File: src/rtl/aht10_ctrl_pkg.sv
// rtl/aht10_ctrl_pkg.sv - AHT10 controller constants, state encoding and byte-sequence tables
package aht10_ctrl_pkg;

  localparam logic [3:0] CMD_START = 4'b0001;
  localparam logic [3:0] CMD_WRITE = 4'b0010;
  localparam logic [3:0] CMD_READ  = 4'b0100;
  localparam logic [3:0] CMD_STOP  = 4'b1000;

  localparam logic [7:0] AHT_ADDR_W    = 8'h70;
  localparam logic [7:0] AHT_ADDR_R    = 8'h71;
  localparam logic [7:0] AHT_CMD_INIT  = 8'hE1;
  localparam logic [7:0] AHT_INIT_ARG  = 8'h08;
  localparam logic [7:0] AHT_CMD_TRIG  = 8'hAC;
  localparam logic [7:0] AHT_TRIG_ARG  = 8'h33;
  localparam logic [7:0] AHT_ARG_ZERO  = 8'h00;

  localparam logic [2:0] IDX_LAST_WR = 3'd3;
  localparam logic [2:0] IDX_LAST_RD = 3'd6;

  typedef enum logic [6:0] {
    ST_PWR_WAIT  = 7'b000_0001,
    ST_INIT      = 7'b000_0010,
    ST_IDLE      = 7'b000_0100,
    ST_TRIG      = 7'b000_1000,
    ST_MEAS_WAIT = 7'b001_0000,
    ST_READ      = 7'b010_0000,
    ST_DONE      = 7'b100_0000
  } state_t;

  typedef struct packed {
    logic [3:0] cmd;
    logic [7:0] data;
  } i2c_ent_t;

  function automatic i2c_ent_t seq_entry(input state_t st, input logic [2:0] idx);
    i2c_ent_t e;
    e = '0;
    case (st)
      ST_INIT: begin
        case (idx)
          3'd0:    e = '{CMD_START | CMD_WRITE, AHT_ADDR_W};
          3'd1:    e = '{CMD_WRITE, AHT_CMD_INIT};
          3'd2:    e = '{CMD_WRITE, AHT_INIT_ARG};
          default: e = '{CMD_WRITE | CMD_STOP, AHT_ARG_ZERO};
        endcase
      end
      ST_TRIG: begin
        case (idx)
          3'd0:    e = '{CMD_START | CMD_WRITE, AHT_ADDR_W};
          3'd1:    e = '{CMD_WRITE, AHT_CMD_TRIG};
          3'd2:    e = '{CMD_WRITE, AHT_TRIG_ARG};
          default: e = '{CMD_WRITE | CMD_STOP, AHT_ARG_ZERO};
        endcase
      end
      ST_READ: begin
        if (idx == 3'd0)
          e = '{CMD_START | CMD_WRITE, AHT_ADDR_R};
        else if (idx == IDX_LAST_RD)
          e = '{CMD_READ | CMD_STOP, AHT_ARG_ZERO};
        else
          e = '{CMD_READ, AHT_ARG_ZERO};
      end
      default: e = '0;
    endcase
    return e;
  endfunction

  function automatic logic [2:0] seq_last(input state_t st);
    return (st == ST_READ) ? IDX_LAST_RD : IDX_LAST_WR;
  endfunction

endpackage

File: src/rtl/aht10_ctrl.sv
// rtl/aht10_ctrl.sv - AHT10 humidity/temperature sensor controller driving a byte-level I2C engine
module aht10_ctrl
  import aht10_ctrl_pkg::*;
#(
  parameter int PWR_CYC   = 2_000_000,
  parameter int MEAS_CYC  = 4_000_000,
  parameter int MAX_RETRY = 3
) (
  input  logic        clk,
  input  logic        rst_n,
  input  logic        meas_req,
  output logic        busy,
  output logic        init_done,
  output logic        data_vld,
  output logic [19:0] hum,
  output logic [19:0] temp,
  output logic        err,
  output logic        i2c_req,
  output logic [3:0]  i2c_cmd,
  output logic [7:0]  i2c_wdata,
  input  logic [7:0]  i2c_rdata,
  input  logic        i2c_done,
  input  logic        i2c_ack
);

  localparam logic [22:0] PWR_END   = 23'(PWR_CYC - 1);
  localparam logic [22:0] MEAS_END  = 23'(MEAS_CYC - 1);
  localparam logic [7:0]  RETRY_MAX = 8'(MAX_RETRY);

  state_t       r_state, w_state_n;
  logic [22:0]  r_timer;
  logic [2:0]   r_idx;
  logic [7:0]   r_retry;
  logic         r_pend;
  logic         r_nack;
  logic [5:0][7:0] r_rb;
  logic [19:0]  r_hum, r_temp;
  logic         r_data_vld, r_err, r_init_done;

  i2c_ent_t     w_ent;
  logic [2:0]   w_last_idx;
  logic         w_seq, w_req, w_bdone, w_last, w_wr, w_rd;
  logic         w_nack_mid, w_nack_end;
  logic         w_fail, w_retry_inc, w_init_ok;

  always_comb begin
    w_ent      = seq_entry(r_state, r_idx);
    w_last_idx = seq_last(r_state);
  end

  assign w_seq      = (r_state == ST_INIT) || (r_state == ST_TRIG) || (r_state == ST_READ);
  assign w_req      = w_seq && !r_pend;
  assign w_bdone    = r_pend && i2c_done;
  assign w_last     = (r_idx == w_last_idx);
  assign w_wr       = (w_ent.cmd & CMD_WRITE) != 4'd0;
  assign w_rd       = (w_ent.cmd & CMD_READ) != 4'd0;
  // A NACK mid-sequence skips to the STOP entry; the abort is reported once that entry completes.
  assign w_nack_mid = w_bdone && w_wr && !w_last && i2c_ack;
  assign w_nack_end = w_bdone && w_last && (r_nack || (w_wr && i2c_ack));

  always_ff @(posedge clk or negedge rst_n) begin
    if (!rst_n) r_state <= ST_PWR_WAIT;
    else        r_state <= w_state_n;
  end

  always_comb begin
    w_state_n   = r_state;
    w_fail      = 1'b0;
    w_retry_inc = 1'b0;
    w_init_ok   = 1'b0;
    case (r_state)
      ST_PWR_WAIT:  if (r_timer == PWR_END) w_state_n = ST_INIT;
      ST_INIT, ST_TRIG, ST_READ: begin
        if (w_bdone && w_last) begin
          if (w_nack_end) begin
            w_fail    = 1'b1;
            w_state_n = (r_state == ST_INIT) ? ST_PWR_WAIT : ST_IDLE;
          end else if (r_state == ST_INIT) begin
            w_init_ok = 1'b1;
            w_state_n = ST_IDLE;
          end else if (r_state == ST_TRIG) begin
            w_state_n = ST_MEAS_WAIT;
          end else if (!r_rb[0][7]) begin
            w_state_n = ST_DONE;
          end else if (r_retry + 8'd1 >= RETRY_MAX) begin
            w_fail    = 1'b1;
            w_state_n = ST_IDLE;
          end else begin
            w_retry_inc = 1'b1;
            w_state_n   = ST_MEAS_WAIT;
          end
        end
      end
      ST_IDLE:      if (meas_req) w_state_n = ST_TRIG;
      ST_MEAS_WAIT: if (r_timer == MEAS_END) w_state_n = ST_READ;
      ST_DONE:      w_state_n = ST_IDLE;
      default:      w_state_n = ST_PWR_WAIT;
    endcase
  end

  always_ff @(posedge clk or negedge rst_n) begin
    if (!rst_n) begin
      r_timer     <= '0;
      r_idx       <= '0;
      r_retry     <= '0;
      r_pend      <= 1'b0;
      r_nack      <= 1'b0;
      r_rb        <= '0;
      r_hum       <= '0;
      r_temp      <= '0;
      r_data_vld  <= 1'b0;
      r_err       <= 1'b0;
      r_init_done <= 1'b0;
    end else begin
      r_data_vld <= 1'b0;
      r_err      <= w_fail;
      if (w_state_n != r_state) begin
        r_timer <= '0;
        r_idx   <= '0;
        r_nack  <= 1'b0;
        r_pend  <= 1'b0;
      end else begin
        if ((r_state == ST_PWR_WAIT) || (r_state == ST_MEAS_WAIT))
          r_timer <= r_timer + 23'd1;
        if (w_req)        r_pend <= 1'b1;
        else if (w_bdone) r_pend <= 1'b0;
        if (w_nack_mid) begin
          r_nack <= 1'b1;
          r_idx  <= w_last_idx;
        end else if (w_bdone) begin
          r_idx  <= r_idx + 3'd1;
        end
      end
      // Read entries sit at indices 1..6 of the READ table and land in b0..b5.
      if (w_bdone && w_rd)
        r_rb[r_idx - 3'd1] <= i2c_rdata;
      if (w_retry_inc)               r_retry <= r_retry + 8'd1;
      else if (w_state_n == ST_IDLE) r_retry <= '0;
      if (w_init_ok)
        r_init_done <= 1'b1;
      if (r_state == ST_DONE) begin
        r_hum      <= {r_rb[1], r_rb[2], r_rb[3][7:4]};
        r_temp     <= {r_rb[3][3:0], r_rb[4], r_rb[5]};
        r_data_vld <= 1'b1;
      end
    end
  end

  assign busy      = (r_state != ST_IDLE);
  assign init_done = r_init_done;
  assign data_vld  = r_data_vld;
  assign hum       = r_hum;
  assign temp      = r_temp;
  assign err       = r_err;
  assign i2c_req   = w_req;
  assign i2c_cmd   = w_req ? w_ent.cmd  : 4'd0;
  assign i2c_wdata = w_req ? w_ent.data : 8'd0;

endmodule

File: config.mk
export PLATFORM = ihp-sg13g2
export DESIGN_NAME = aht10_ctrl
export DESIGN_NICKNAME = d
export VERILOG_FILES = /design/src/rtl/aht10_ctrl_pkg.sv /design/src/rtl/aht10_ctrl.sv
export SDC_FILE = /design/constraint.sdc
export NUM_CORES = 1
export LEC_CHECK = 0
export BUFFER_PORTS_ARGS = -buffer_cell sg13g2_buf_2
export CORE_AREA = 20 20 119 219
export CTS_CLUSTER_SIZE = 8
export DETAILED_ROUTE_END_ITERATION = 6
export DIE_AREA = 0 0 139 239
export HOLD_SLACK_MARGIN = 0.12
export MAX_ROUTING_LAYER = Metal4
export PLACE_DENSITY = 0.77
export SYNTH_ARGS = -nofsm -noshare
export SYNTH_HDL_FRONTEND = slang
export SYNTH_SLANG_ARGS = --single-unit
File: constraint.sdc
create_clock -name clk -period 1.7 [get_ports clk]
set_input_delay 0.085 -clock clk [delete_from_list [all_inputs] [get_ports clk]]
set_output_delay 0.085 -clock clk [all_outputs]
set_load 0.03 [all_outputs]
==> results of run 1 <==
[registers in the layout, summed over array words and instances (netlist names)]
register,count
data_vld,1
err,1
hum,20
init_done,1
r_idx,3
r_nack,1
r_pend,1
r_rb,41
r_retry,2
r_state,7
r_timer,23
temp,20
[cells in the mapped netlist (all sizes together)]
cell type,instances
a21o,3
a221oi,5
inv,20
nand2,16
o21ai,17
nand3,13
nand3b,1
and4,8
nor2,46
nand2b,9
and3,8
and2,7
nor2b,9
buf,35
mux2,82
or2,8
xor2,15
or3,1
or4,3
a21oi,10
nor3,14
a22oi,4
nor4,9
xnor2,10
nand4,12
dfrbpq,121
[what timing repair did]
item	in CTS	in global routing
setup buffers	2	15
hold buffers	12	0
pin swaps	1	8
hold endpoints to repair	49	0
gates resized for setup	11	10
setup endpoints to repair	8	7
[stage by stage]
stage	hold WS (ns)	setup TNS, ns	instances	area [um2]	setup slack, ns
6_report	0.286	0	658	12900	0.0914
2_1_floorplan	0.182	0	486	10400	0.240
5_1_grt	0.292	-0.0398	658	12900	-0.0197
4_1_cts	0.289	0	643	12800	0.00389
3_5_place_dp	0.287	0	573	11000	0.123
3_3_place_gp	0.283	0	573	11000	0.177
[path summary, 6_finish.rpt]
check | start | end | cells after the start
max | r_state[2] | i2c_wdata[5] | 8
min | init_done | init_done | 1
max reg2reg | r_timer[0] | r_timer[6] | 8
min reg2reg | init_done | init_done | 1
max in group asynchronous | rst_n | temp[19] | 5
min in group asynchronous | rst_n | r_timer[20] | 2
[cell families after synthesis]
family                 Yosys count  share of synthesized area
AND/OR/NAND/NOR                164                      0.157
flip-flops                     121                      0.569
AO/OA/AOI/OAI                   39                     0.0383
multiplexers                    82                      0.143
XOR/XNOR                        25                     0.0348
buffers and inverters           55                     0.0580
[power by group through the flow]
| stage | Clock, mW | Sequential [mW] | Combinational (mW) |
|---|---|---|---|
| 6_report | 3.91 | 3.85 | 0.0931 |
| 5_1_grt | 4.07 | 3.85 | 0.101 |
| 4_1_cts | 3.91 | 3.85 | 0.0917 |
| 3_5_place_dp | 0 | 3.88 | 0.0733 |
| 3_3_place_gp | 0 | 3.88 | 0.0705 |
| 2_1_floorplan | 0 | 3.88 | 0.00384 |
[routing by layer]
metal,vias up,track usage
Metal5,-,-
Metal4,0,0.00594
Metal3,144,0.104
Metal2,2070,0.254
Metal1,2135,-
[cell type report]
type                    instances  area (um2)
fillers                       781        6040
repair buffers                151        1410
clock inverters                 7        38.1
clock buffers                  49        1500
flip-flops and latches        121        5940
inverters                      20         109
multi-input cells             310        3920
==> run summary, run 1 <==
Result of the run - complete, but fails checks
Failing checks - fanout limit
Metal2 Wirelength - 12500 um
DR vias - 4349
Final worst path period need - 1.61 ns
CP arrival - 1.52 ns
DRT iter0 DRCs - 344
Hold Path Class - reg2reg
Clock sink total - 121
Max_cap viols - 0
Reg2Reg Setup Slack - 0.11 ns
CP max stage delay - 0.23 ns
Cell Area, Synth - 0.0104 mm2
Final-report hold violation count - 0
Total global-route track usage - 0.120
Worst Path Required - 1.62 ns
Yosys warnings - 1
Register area share after synthesis - 0.569
CP Class - reg2out
Initial Util - 0.549
Initial antenna violation count - 0
Sw Pwr - 1.18 mW
Most frequent cells in the layout - dfrbpq_1 (115), mux2_1 (82), buf_2 (76)
Yosys reg bits - 121
Finish-stage setup viols - 0
Number of primary I/O pins - 70
Type of element launching the critical path - flip-flop
Final-stage net count - 666
CTS Root Cell - buf_8
Worst-path clk slew - 0.02 ns
Yosys top cell by area - dfrbpq_1
Final Power - 7.86 mW
Flop pwr share - 0.490
Synthesized Nets - 499
Pwr Density - 608 mW/mm2
WP buf/inv - 2
Worst-margin pin slew - 0.368 ns
Worst skew pair latency - 0.36 ns
DR top layer - Metal4
Leak - 498 nW
Pre-antenna DRT Iters - 4
Pins Over Slew Limit - 0
H-tree depth - 5
Max Fclk - 622 MHz
Area fraction of the dominant cell type after synthesis - 0.569
Internal power - 6.68 mW
Comb pwr share - 0.012
Post-DR wirelength/cell - 31.8 um
DRC - 0
Metal4 WL - 1020 um
Antenna diode instance count - 0
Worst VDD drop - 4.43 mV
Critical path, cell by cell - nor2_2 -> and4_2 -> buf_1 -> nor2_2 -> nor3_2 -> nand2_1 -> o21ai_1 -> buf_2
Core Area - 0.0190 mm2
Global-route wire length before repair - 31700 um
Final WL - 20900 um
Port Buf Inserts - 69
Sw frac - 0.150
Skew final - 0.00611 ns
P&R area growth vs syn - 24.1%
TritonCTS buffer count - 49
Metal3 routed WL - 7360 um
Clock Tree Buf Depth - 3
Synth top area cells - dfrbpq_1 (57%), mux2_1 (14%), nor2_2 (2.4%), xor2_1 (2.1%), nor2_1 (1.6%)
Synthesized area per cell - 21.4 um2
CTS tree - done
Std cell rows - 51
Syn Inst Count - 486
Max-fanout violation count - 1
Vias in the first global route - 4313
Core Util, Final - 0.681
Normalized max-slew margin - 0.853
RD Place Congestion - 0.633
Hpwl dp - 14700 um
GR Overflow Total - 0
Clock power share - 0.498
Delay-heaviest family, CP - simple AND/OR/NAND/NOR gates
Tcrit/Tclk final - 0.946
Critical Path Fanout Max - 6
Die ar. - 0.0332 mm2
Share of post-route cells with drive strength above 1 - 0.264
Via density - 6.61
Die H - 239 um
Worst path slowest cell - and4_2
Num tapcells - 0
Final ANT Viol Nets - 0
Most common cell after layout, fill and taps aside - dfrbpq_1
Largest net degree at the start of global routing - 17
Synth cell types - 35
Chip width - 139 um
Setup crit end kind - output pin
Cell mode on critical path - nor2_2
Note: power is estimated with default switching activity, not from simulation.
==> run 2, diff against run 1 <==
--- a/config.mk
+++ b/config.mk
@@ -6,13 +6,13 @@
 export NUM_CORES = 1
 export LEC_CHECK = 0
 export BUFFER_PORTS_ARGS = -buffer_cell sg13g2_buf_2
-export CORE_AREA = 20 20 119 219
+export CORE_AREA = 20 20 122 225
 export CTS_CLUSTER_SIZE = 8
 export DETAILED_ROUTE_END_ITERATION = 6
-export DIE_AREA = 0 0 139 239
+export DIE_AREA = 0 0 142 245
 export HOLD_SLACK_MARGIN = 0.12
 export MAX_ROUTING_LAYER = Metal4
-export PLACE_DENSITY = 0.77
+export PLACE_DENSITY = 0.76
 export SYNTH_ARGS = -nofsm -noshare
 export SYNTH_HDL_FRONTEND = slang
 export SYNTH_SLANG_ARGS = --single-unit
==> constraint.sdc (replaced) <==
create_clock -name clk -period 1.3 [get_ports clk]
set_input_delay 0.065 -clock clk [delete_from_list [all_inputs] [get_ports clk]]
set_output_delay 0.065 -clock clk [all_outputs]
set_load 0.03 [all_outputs]
==> run summary, run 2 (synthesis results as in run 1) <==
Antenna diode instance count - 0 (unchanged)
Vias in the first global route - 4807 (+11%)
Hold path depth - 4 (+3)
Total global-route track usage - 0.130 (+0.00995)
P&R area growth vs syn - 39.7%
Max Fclk - 616 MHz
Chip width - 142 um (+2.2%)
Finish-stage setup viols - 74 (+74)
Hpwl dp - 15800 um (+7.6%)
Final ANT Viol Nets - 0 (unchanged)
Std cell rows - 53 (+3.9%)
Max FFs per register - 41 (unchanged)
Normalized max-slew margin - 0.899 (+0.0460)
DR vias - 5138 (+18%)
Most frequent cells in the layout - buf_1 (147), dfrbpq_1 (112), buf_2 (89)
Worst-margin pin slew - 0.253 ns (-0.115 ns)
TritonCTS buffer count - 49 (unchanged)
Global-route wire length before repair - 35900 um (+13%)
Area of placed instances - 0.0117 mm2 (+6.8%)
Fill cells - 791 (+1.3%)
DRC - 0 (unchanged)
Final-stage net count - 795 (+19%)
Initial antenna violation count - 0 (unchanged)
Max-fanout violation count - 1 (unchanged)
Num tapcells - 0 (unchanged)
Metal3 routed WL - 8780 um (+19%)
Type of element launching the critical path - flip-flop
Largest net degree at the start of global routing - 17 (unchanged)
CP Class - reg2out
Hold Path Class - in2reg
Clock Tree Buf Depth - 3 (unchanged)
Pre-antenna DRT Iters - 4 (unchanged)
Reg-to-Reg End - r_retry[0]
Final WL - 24900 um (+19%)
RD Place Congestion - 0.613 (-3.1%)
Share of post-route cells with drive strength above 1 - 0.307 (+0.0423)
Setup ws final - -0.322 ns (-0.414 ns)
Via density - 6.51 (-1.5%)
Largest reg by FF count - r_rb
Leak - 517 nW (+3.7%)
RSZ-0062 raised after global routing - true
Max_cap viols - 0 (unchanged)
Number of primary I/O pins - 70 (unchanged)
Clock sink total - 121 (unchanged)
Critical Path Start - r_state[3]
Initial Util - 0.511 (-0.0382)
Pwr Density - 712 mW/mm2 (+17%)
Result of the run - complete, but fails checks
CTS tree - done
Worst skew pair latency - 0.37 ns (about the same)
Port Buf Inserts - 69 (unchanged)
CP arrival - 1.56 ns (+0.04 ns)
Reg2Reg Setup Slack - -0.27 ns (-0.38 ns)
Failing checks - fanout limit, setup timing
Metal4 WL - 2150 um (+110%)
Reg2reg path depth - 11 (+3)
DRT iter0 DRCs - 354 (+2.9%)
CTS Root Cell - buf_8
H-tree depth - 5 (unchanged)
Setup crit end kind - output pin
Final Cell Area - 0.0146 mm2 (+13%)
Worst flop-to-flop path startpoint - r_state[0]
Final worst path period need - 1.62 ns
Critical Path Fanout Max - 4 (-2)
Place WS - -0.184 ns (-0.307 ns)
WHS Endpoint - r_pend
Die H - 245 um (+2.5%)
Most common cell after layout, fill and taps aside - buf_1
Worst hold path startpoint - i2c_done
Core Area - 0.0204 mm2 (+7.5%)
Final-report hold violation count - 0 (unchanged)
Pins Over Slew Limit - 0 (unchanged)
Regs by FF count - r_rb x41, r_timer x23
Metal2 Wirelength - 14000 um (+12%)
Tcrit/Tclk final - 1.25
Worst Path Required - 1.24 ns (-0.38 ns)
GR Overflow Total - 0 (unchanged)
Die ar. - 0.0348 mm2 (+4.7%)
Worst-path clk slew - 0.02 ns (about the same)
Skew final - 0.00668 ns (+0.000570 ns)
Post-DR wirelength/cell - 31.6 um (-0.57%)
Worst VDD drop - 9.92 mV (+120%)
[run 2: per-layer routing]
| metal | up-vias | part of all wire | GRT usage |
|---|---|---|---|
| Metal1 | 2395 | - | - |
| Metal2 | 2448 | 0.56 | 0.273 |
| Metal3 | 295 | 0.35 | 0.115 |
| Metal4 | 0 | 0.086 | 0.00468 |
| Metal5 | - | 0 | - |
[run 2: metrics by stage]
stage / setup TNS, ns / hold WS [ns] / cells / util / power, mW
finish: -10.14 / 0.299 / 789 / 0.714 / 10.4
floorplan: -0.307 / 0.162 / 486 / - / 5.08
global route: -18.93 / 0.294 / 789 / 0.714 / 10.6
global placement: -2.84 / 0.286 / 664 / 0.575 / 5.17
detailed placement: -5.78 / 0.291 / 664 / 0.575 / 5.17
CTS: -7.77 / 0.277 / 775 / 0.690 / 10.3
[run 2: layout make-up]
cell class                 instances  area [um2]  area share
multi-input combinational        310        4020       0.276
clock inverter                     7        38.1     0.00262
clock buffer                      51        1520       0.104
sequential                       121        5940       0.408
timing repair buffer             280        2910       0.200
inverter                          20         122     0.00835
[run 2: worst max-delay path by stage]
stage	slack [ns]	end
6_report	-0.32	i2c_wdata[5]
5_1_grt	-0.40	i2c_wdata[4]
4_1_cts	-0.26	i2c_cmd[3]
3_5_place_dp	-0.18	r_timer[22]
3_3_place_gp	-0.11	r_timer[22]
2_1_floorplan	-0.02	r_timer[22]
[run 2: where the power goes]
group,internal (mW),total [mW],switching (mW)
registers,5.04,5.04,0
logic,0.0436,0.128,0.0840
clock network,3.67,5.19,1.52
total,8.75,10.4,1.60
[run 2: critical path, cell delays in order, from the launching register on]
cell and delay, ns:
dfrbpq_2 0.21, buf_2 0.10, nor2b_2 0.12, and4_2 0.24
a21oi_1 0.08, nand2b_1 0.12, o21ai_1 0.14, buf_2 0.16
[run 2: what timing repair did]
action                                  in CTS  in global routing
setup buffers                               42                 21
endpoints found under the hold margin       55                  0
endpoints found under the setup margin      99                130
pin swaps                                   25                 22
hold buffers                                12                  0
resized for setup                           55                 62
==> run 3, diff against run 2 <==
--- a/config.mk
+++ b/config.mk
@@ -6,13 +6,13 @@
 export NUM_CORES = 1
 export LEC_CHECK = 0
 export BUFFER_PORTS_ARGS = -buffer_cell sg13g2_buf_2
-export CORE_AREA = 20 20 122 225
-export CTS_CLUSTER_SIZE = 8
+export CORE_AREA = 20 20 184 170
+export CTS_CLUSTER_SIZE = 4
 export DETAILED_ROUTE_END_ITERATION = 6
-export DIE_AREA = 0 0 142 245
+export DIE_AREA = 0 0 204 190
 export HOLD_SLACK_MARGIN = 0.12
 export MAX_ROUTING_LAYER = Metal4
-export PLACE_DENSITY = 0.76
+export PLACE_DENSITY = 0.67
 export SYNTH_ARGS = -nofsm -noshare
 export SYNTH_HDL_FRONTEND = slang
 export SYNTH_SLANG_ARGS = --single-unit
==> run summary, run 3 (synthesis results as in run 1) <==
Die ar. - 0.0388 mm2 (+11%)
Worst skew pair latency - 0.37 ns (about the same)
Most frequent cells in the layout - buf_1 (137), dfrbpq_1 (113), buf_2 (87)
Area of placed instances - 0.0117 mm2 (-0.34%)
Die H - 190 um (-22%)
DR vias - 4549 (-11%)
DRT iter0 DRCs - 282 (-20%)
Pwr Density - 713 mW/mm2 (+0.21%)
Largest reg by FF count - r_rb
Antenna diode instance count - 0 (unchanged)
Critical Path Fanout Max - 3 (-1)
GR Overflow Total - 0 (unchanged)
Total global-route track usage - 0.101 (-0.0291)
Final-stage net count - 781 (-1.8%)
P&R area growth vs syn - 38.4%
Share of post-route cells with drive strength above 1 - 0.312 (+0.00554)
TritonCTS buffer count - 49 (unchanged)
Worst VDD drop - 7.17 mV (-28%)
Worst-margin pin slew - 0.243 ns (-0.00965 ns)
Pre-antenna DRT Iters - 4 (unchanged)
Final worst path period need - 1.60 ns (-0.0248 ns)
Std cell rows - 38 (-28%)
Setup crit end kind - output pin
Most common cell after layout, fill and taps aside - buf_1
Max_cap viols - 0 (unchanged)
Core Area - 0.0235 mm2 (+15%)
Via density - 5.87 (-9.9%)
RSZ-0062 raised after global routing - true
Largest net degree at the start of global routing - 17 (unchanged)
CTS tree - done
Initial antenna violation count - 0 (unchanged)
DRC - 0 (unchanged)
Final-report hold violation count - 0 (unchanged)
Number of primary I/O pins - 70 (unchanged)
H-tree depth - 5 (unchanged)
Final Cell Area - 0.0144 mm2 (-0.94%)
RD Place Congestion - 0.633 (+3.3%)
Pins Over Slew Limit - 0 (unchanged)
Global-route wire length before repair - 32900 um (-8.4%)
Clock Tree Buf Depth - 3 (unchanged)
Chip width - 204 um (+44%)
Worst-path clk slew - 0.02 ns (about the same)
CP arrival - 1.53 ns (-0.03 ns)
Tcrit/Tclk final - 1.23 (-0.0191)
Normalized max-slew margin - 0.903 (+0.00385)
Max Fclk - 626 MHz (+1.6%)
CP Class - reg2out
Setup ws final - -0.297 ns (+0.0248 ns)
Hpwl dp - 14500 um (-8.3%)
Final ANT Viol Nets - 0 (unchanged)
Core Util, Final - 0.613 (-0.101)
Max FFs per register - 41 (unchanged)
Initial Util - 0.443 (-0.0679)
Worst Path Required - 1.24 ns (about the same)
Type of element launching the critical path - flip-flop
Hold Path Class - reg2reg
Final WL - 21200 um (-15%)
Max-fanout violation count - 1 (unchanged)
Regs by FF count - r_rb x41, r_timer x23
Leak - 702 nW (+36%)
Post-DR wirelength/cell - 27.4 um (-13%)
Final Power - 10.3 mW (-0.72%)
Finish-stage setup viols - 91 (+23%)
Skew final - 0.0143 ns (+0.00767 ns)
CTS Root Cell - buf_8
Place WS - -0.114 ns (+0.0700 ns)
Num tapcells - 0 (unchanged)
Vias in the first global route - 4909 (+2.1%)
Failing checks - fanout limit, setup timing
Port Buf Inserts - 69 (unchanged)
Clock sink total - 121 (unchanged)
Result of the run - complete, but fails checks
==> run 3: cell types whose count changed in the layout (fill, tap and decap cells not counted), moves of 3 or more <==
| cell | delta |
|---|---|
| nor2b_1 | +3 |
| buf_1 | -10 |
| nor2b_2 | -3 |
| nor2_2 | +5 |
| nor2_1 | -5 |
==> run 3: routing by layer <==
layer   vias up  track usage  routed length [um]
Metal5        -            -                   0
Metal1     2366            -                   -
Metal2     2056        0.184               11200
Metal3      127        0.113                9070
Metal4        0      0.00103                 906
==> run 3: path summary, 6_finish.rpt <==
kind,startpoint,end,slack [ns],depth (start not counted)
setup / recovery,r_state[0],i2c_wdata[5],-0.30,8
hold / removal,init_done,init_done,0.28,1
setup reg to reg,r_state[0],r_state[2],-0.22,12
hold reg to reg,init_done,init_done,0.28,1
max in group asynchronous,rst_n,r_rb[17],0.49,4
min in group asynchronous,rst_n,r_timer[6],0.32,2
==> run 3: repair_timing <==
action,4_1_cts,5_1_grt
hold buffers,12,0
pin swaps,30,29
hold endpoints to repair,53,0
setup buffers,37,26
setup endpoints to repair,92,118
gates resized for setup,67,44
==> run 3: cell type report <==
| type | count | area, um2 |
|---|---|---|
| fillers | 1123 | 9090 |
| flip-flops and latches | 121 | 5940 |
| multi-input cells | 310 | 4060 |
| repair buffers | 266 | 2740 |
| clock buffers | 51 | 1520 |
| inverters | 20 | 114 |
| clock inverters | 7 | 38.1 |
==> run 3: where the power goes <==
part           total, mW  switching (mW)  internal [mW]
clock               5.13            1.46           3.67
combinational      0.115          0.0721         0.0425
sequential          5.04               0           5.04
==> run 3: worst max-delay path, cell delays in order (launching register included) <==
cell      delay [ns]
dfrbpq_2        0.19
nor2b_2         0.14
buf_2           0.11
buf_2           0.08
and4_2          0.21
a21oi_2         0.07
nand2b_2        0.13
o21ai_1         0.10
buf_2           0.14
==> run 3: metrics by stage <==
| stage | setup TNS [ns] | instances | hold WS (ns) |
|---|---|---|---|
| final | -10.14 | 775 | 0.282 |
| after global routing | -18.76 | 775 | 0.271 |
| after CTS | -7.02 | 761 | 0.281 |
| after detailed placement | -4.55 | 654 | 0.274 |
| after global placement | -3.42 | 654 | 0.272 |
| after floorplan | -0.307 | 486 | 0.162 |
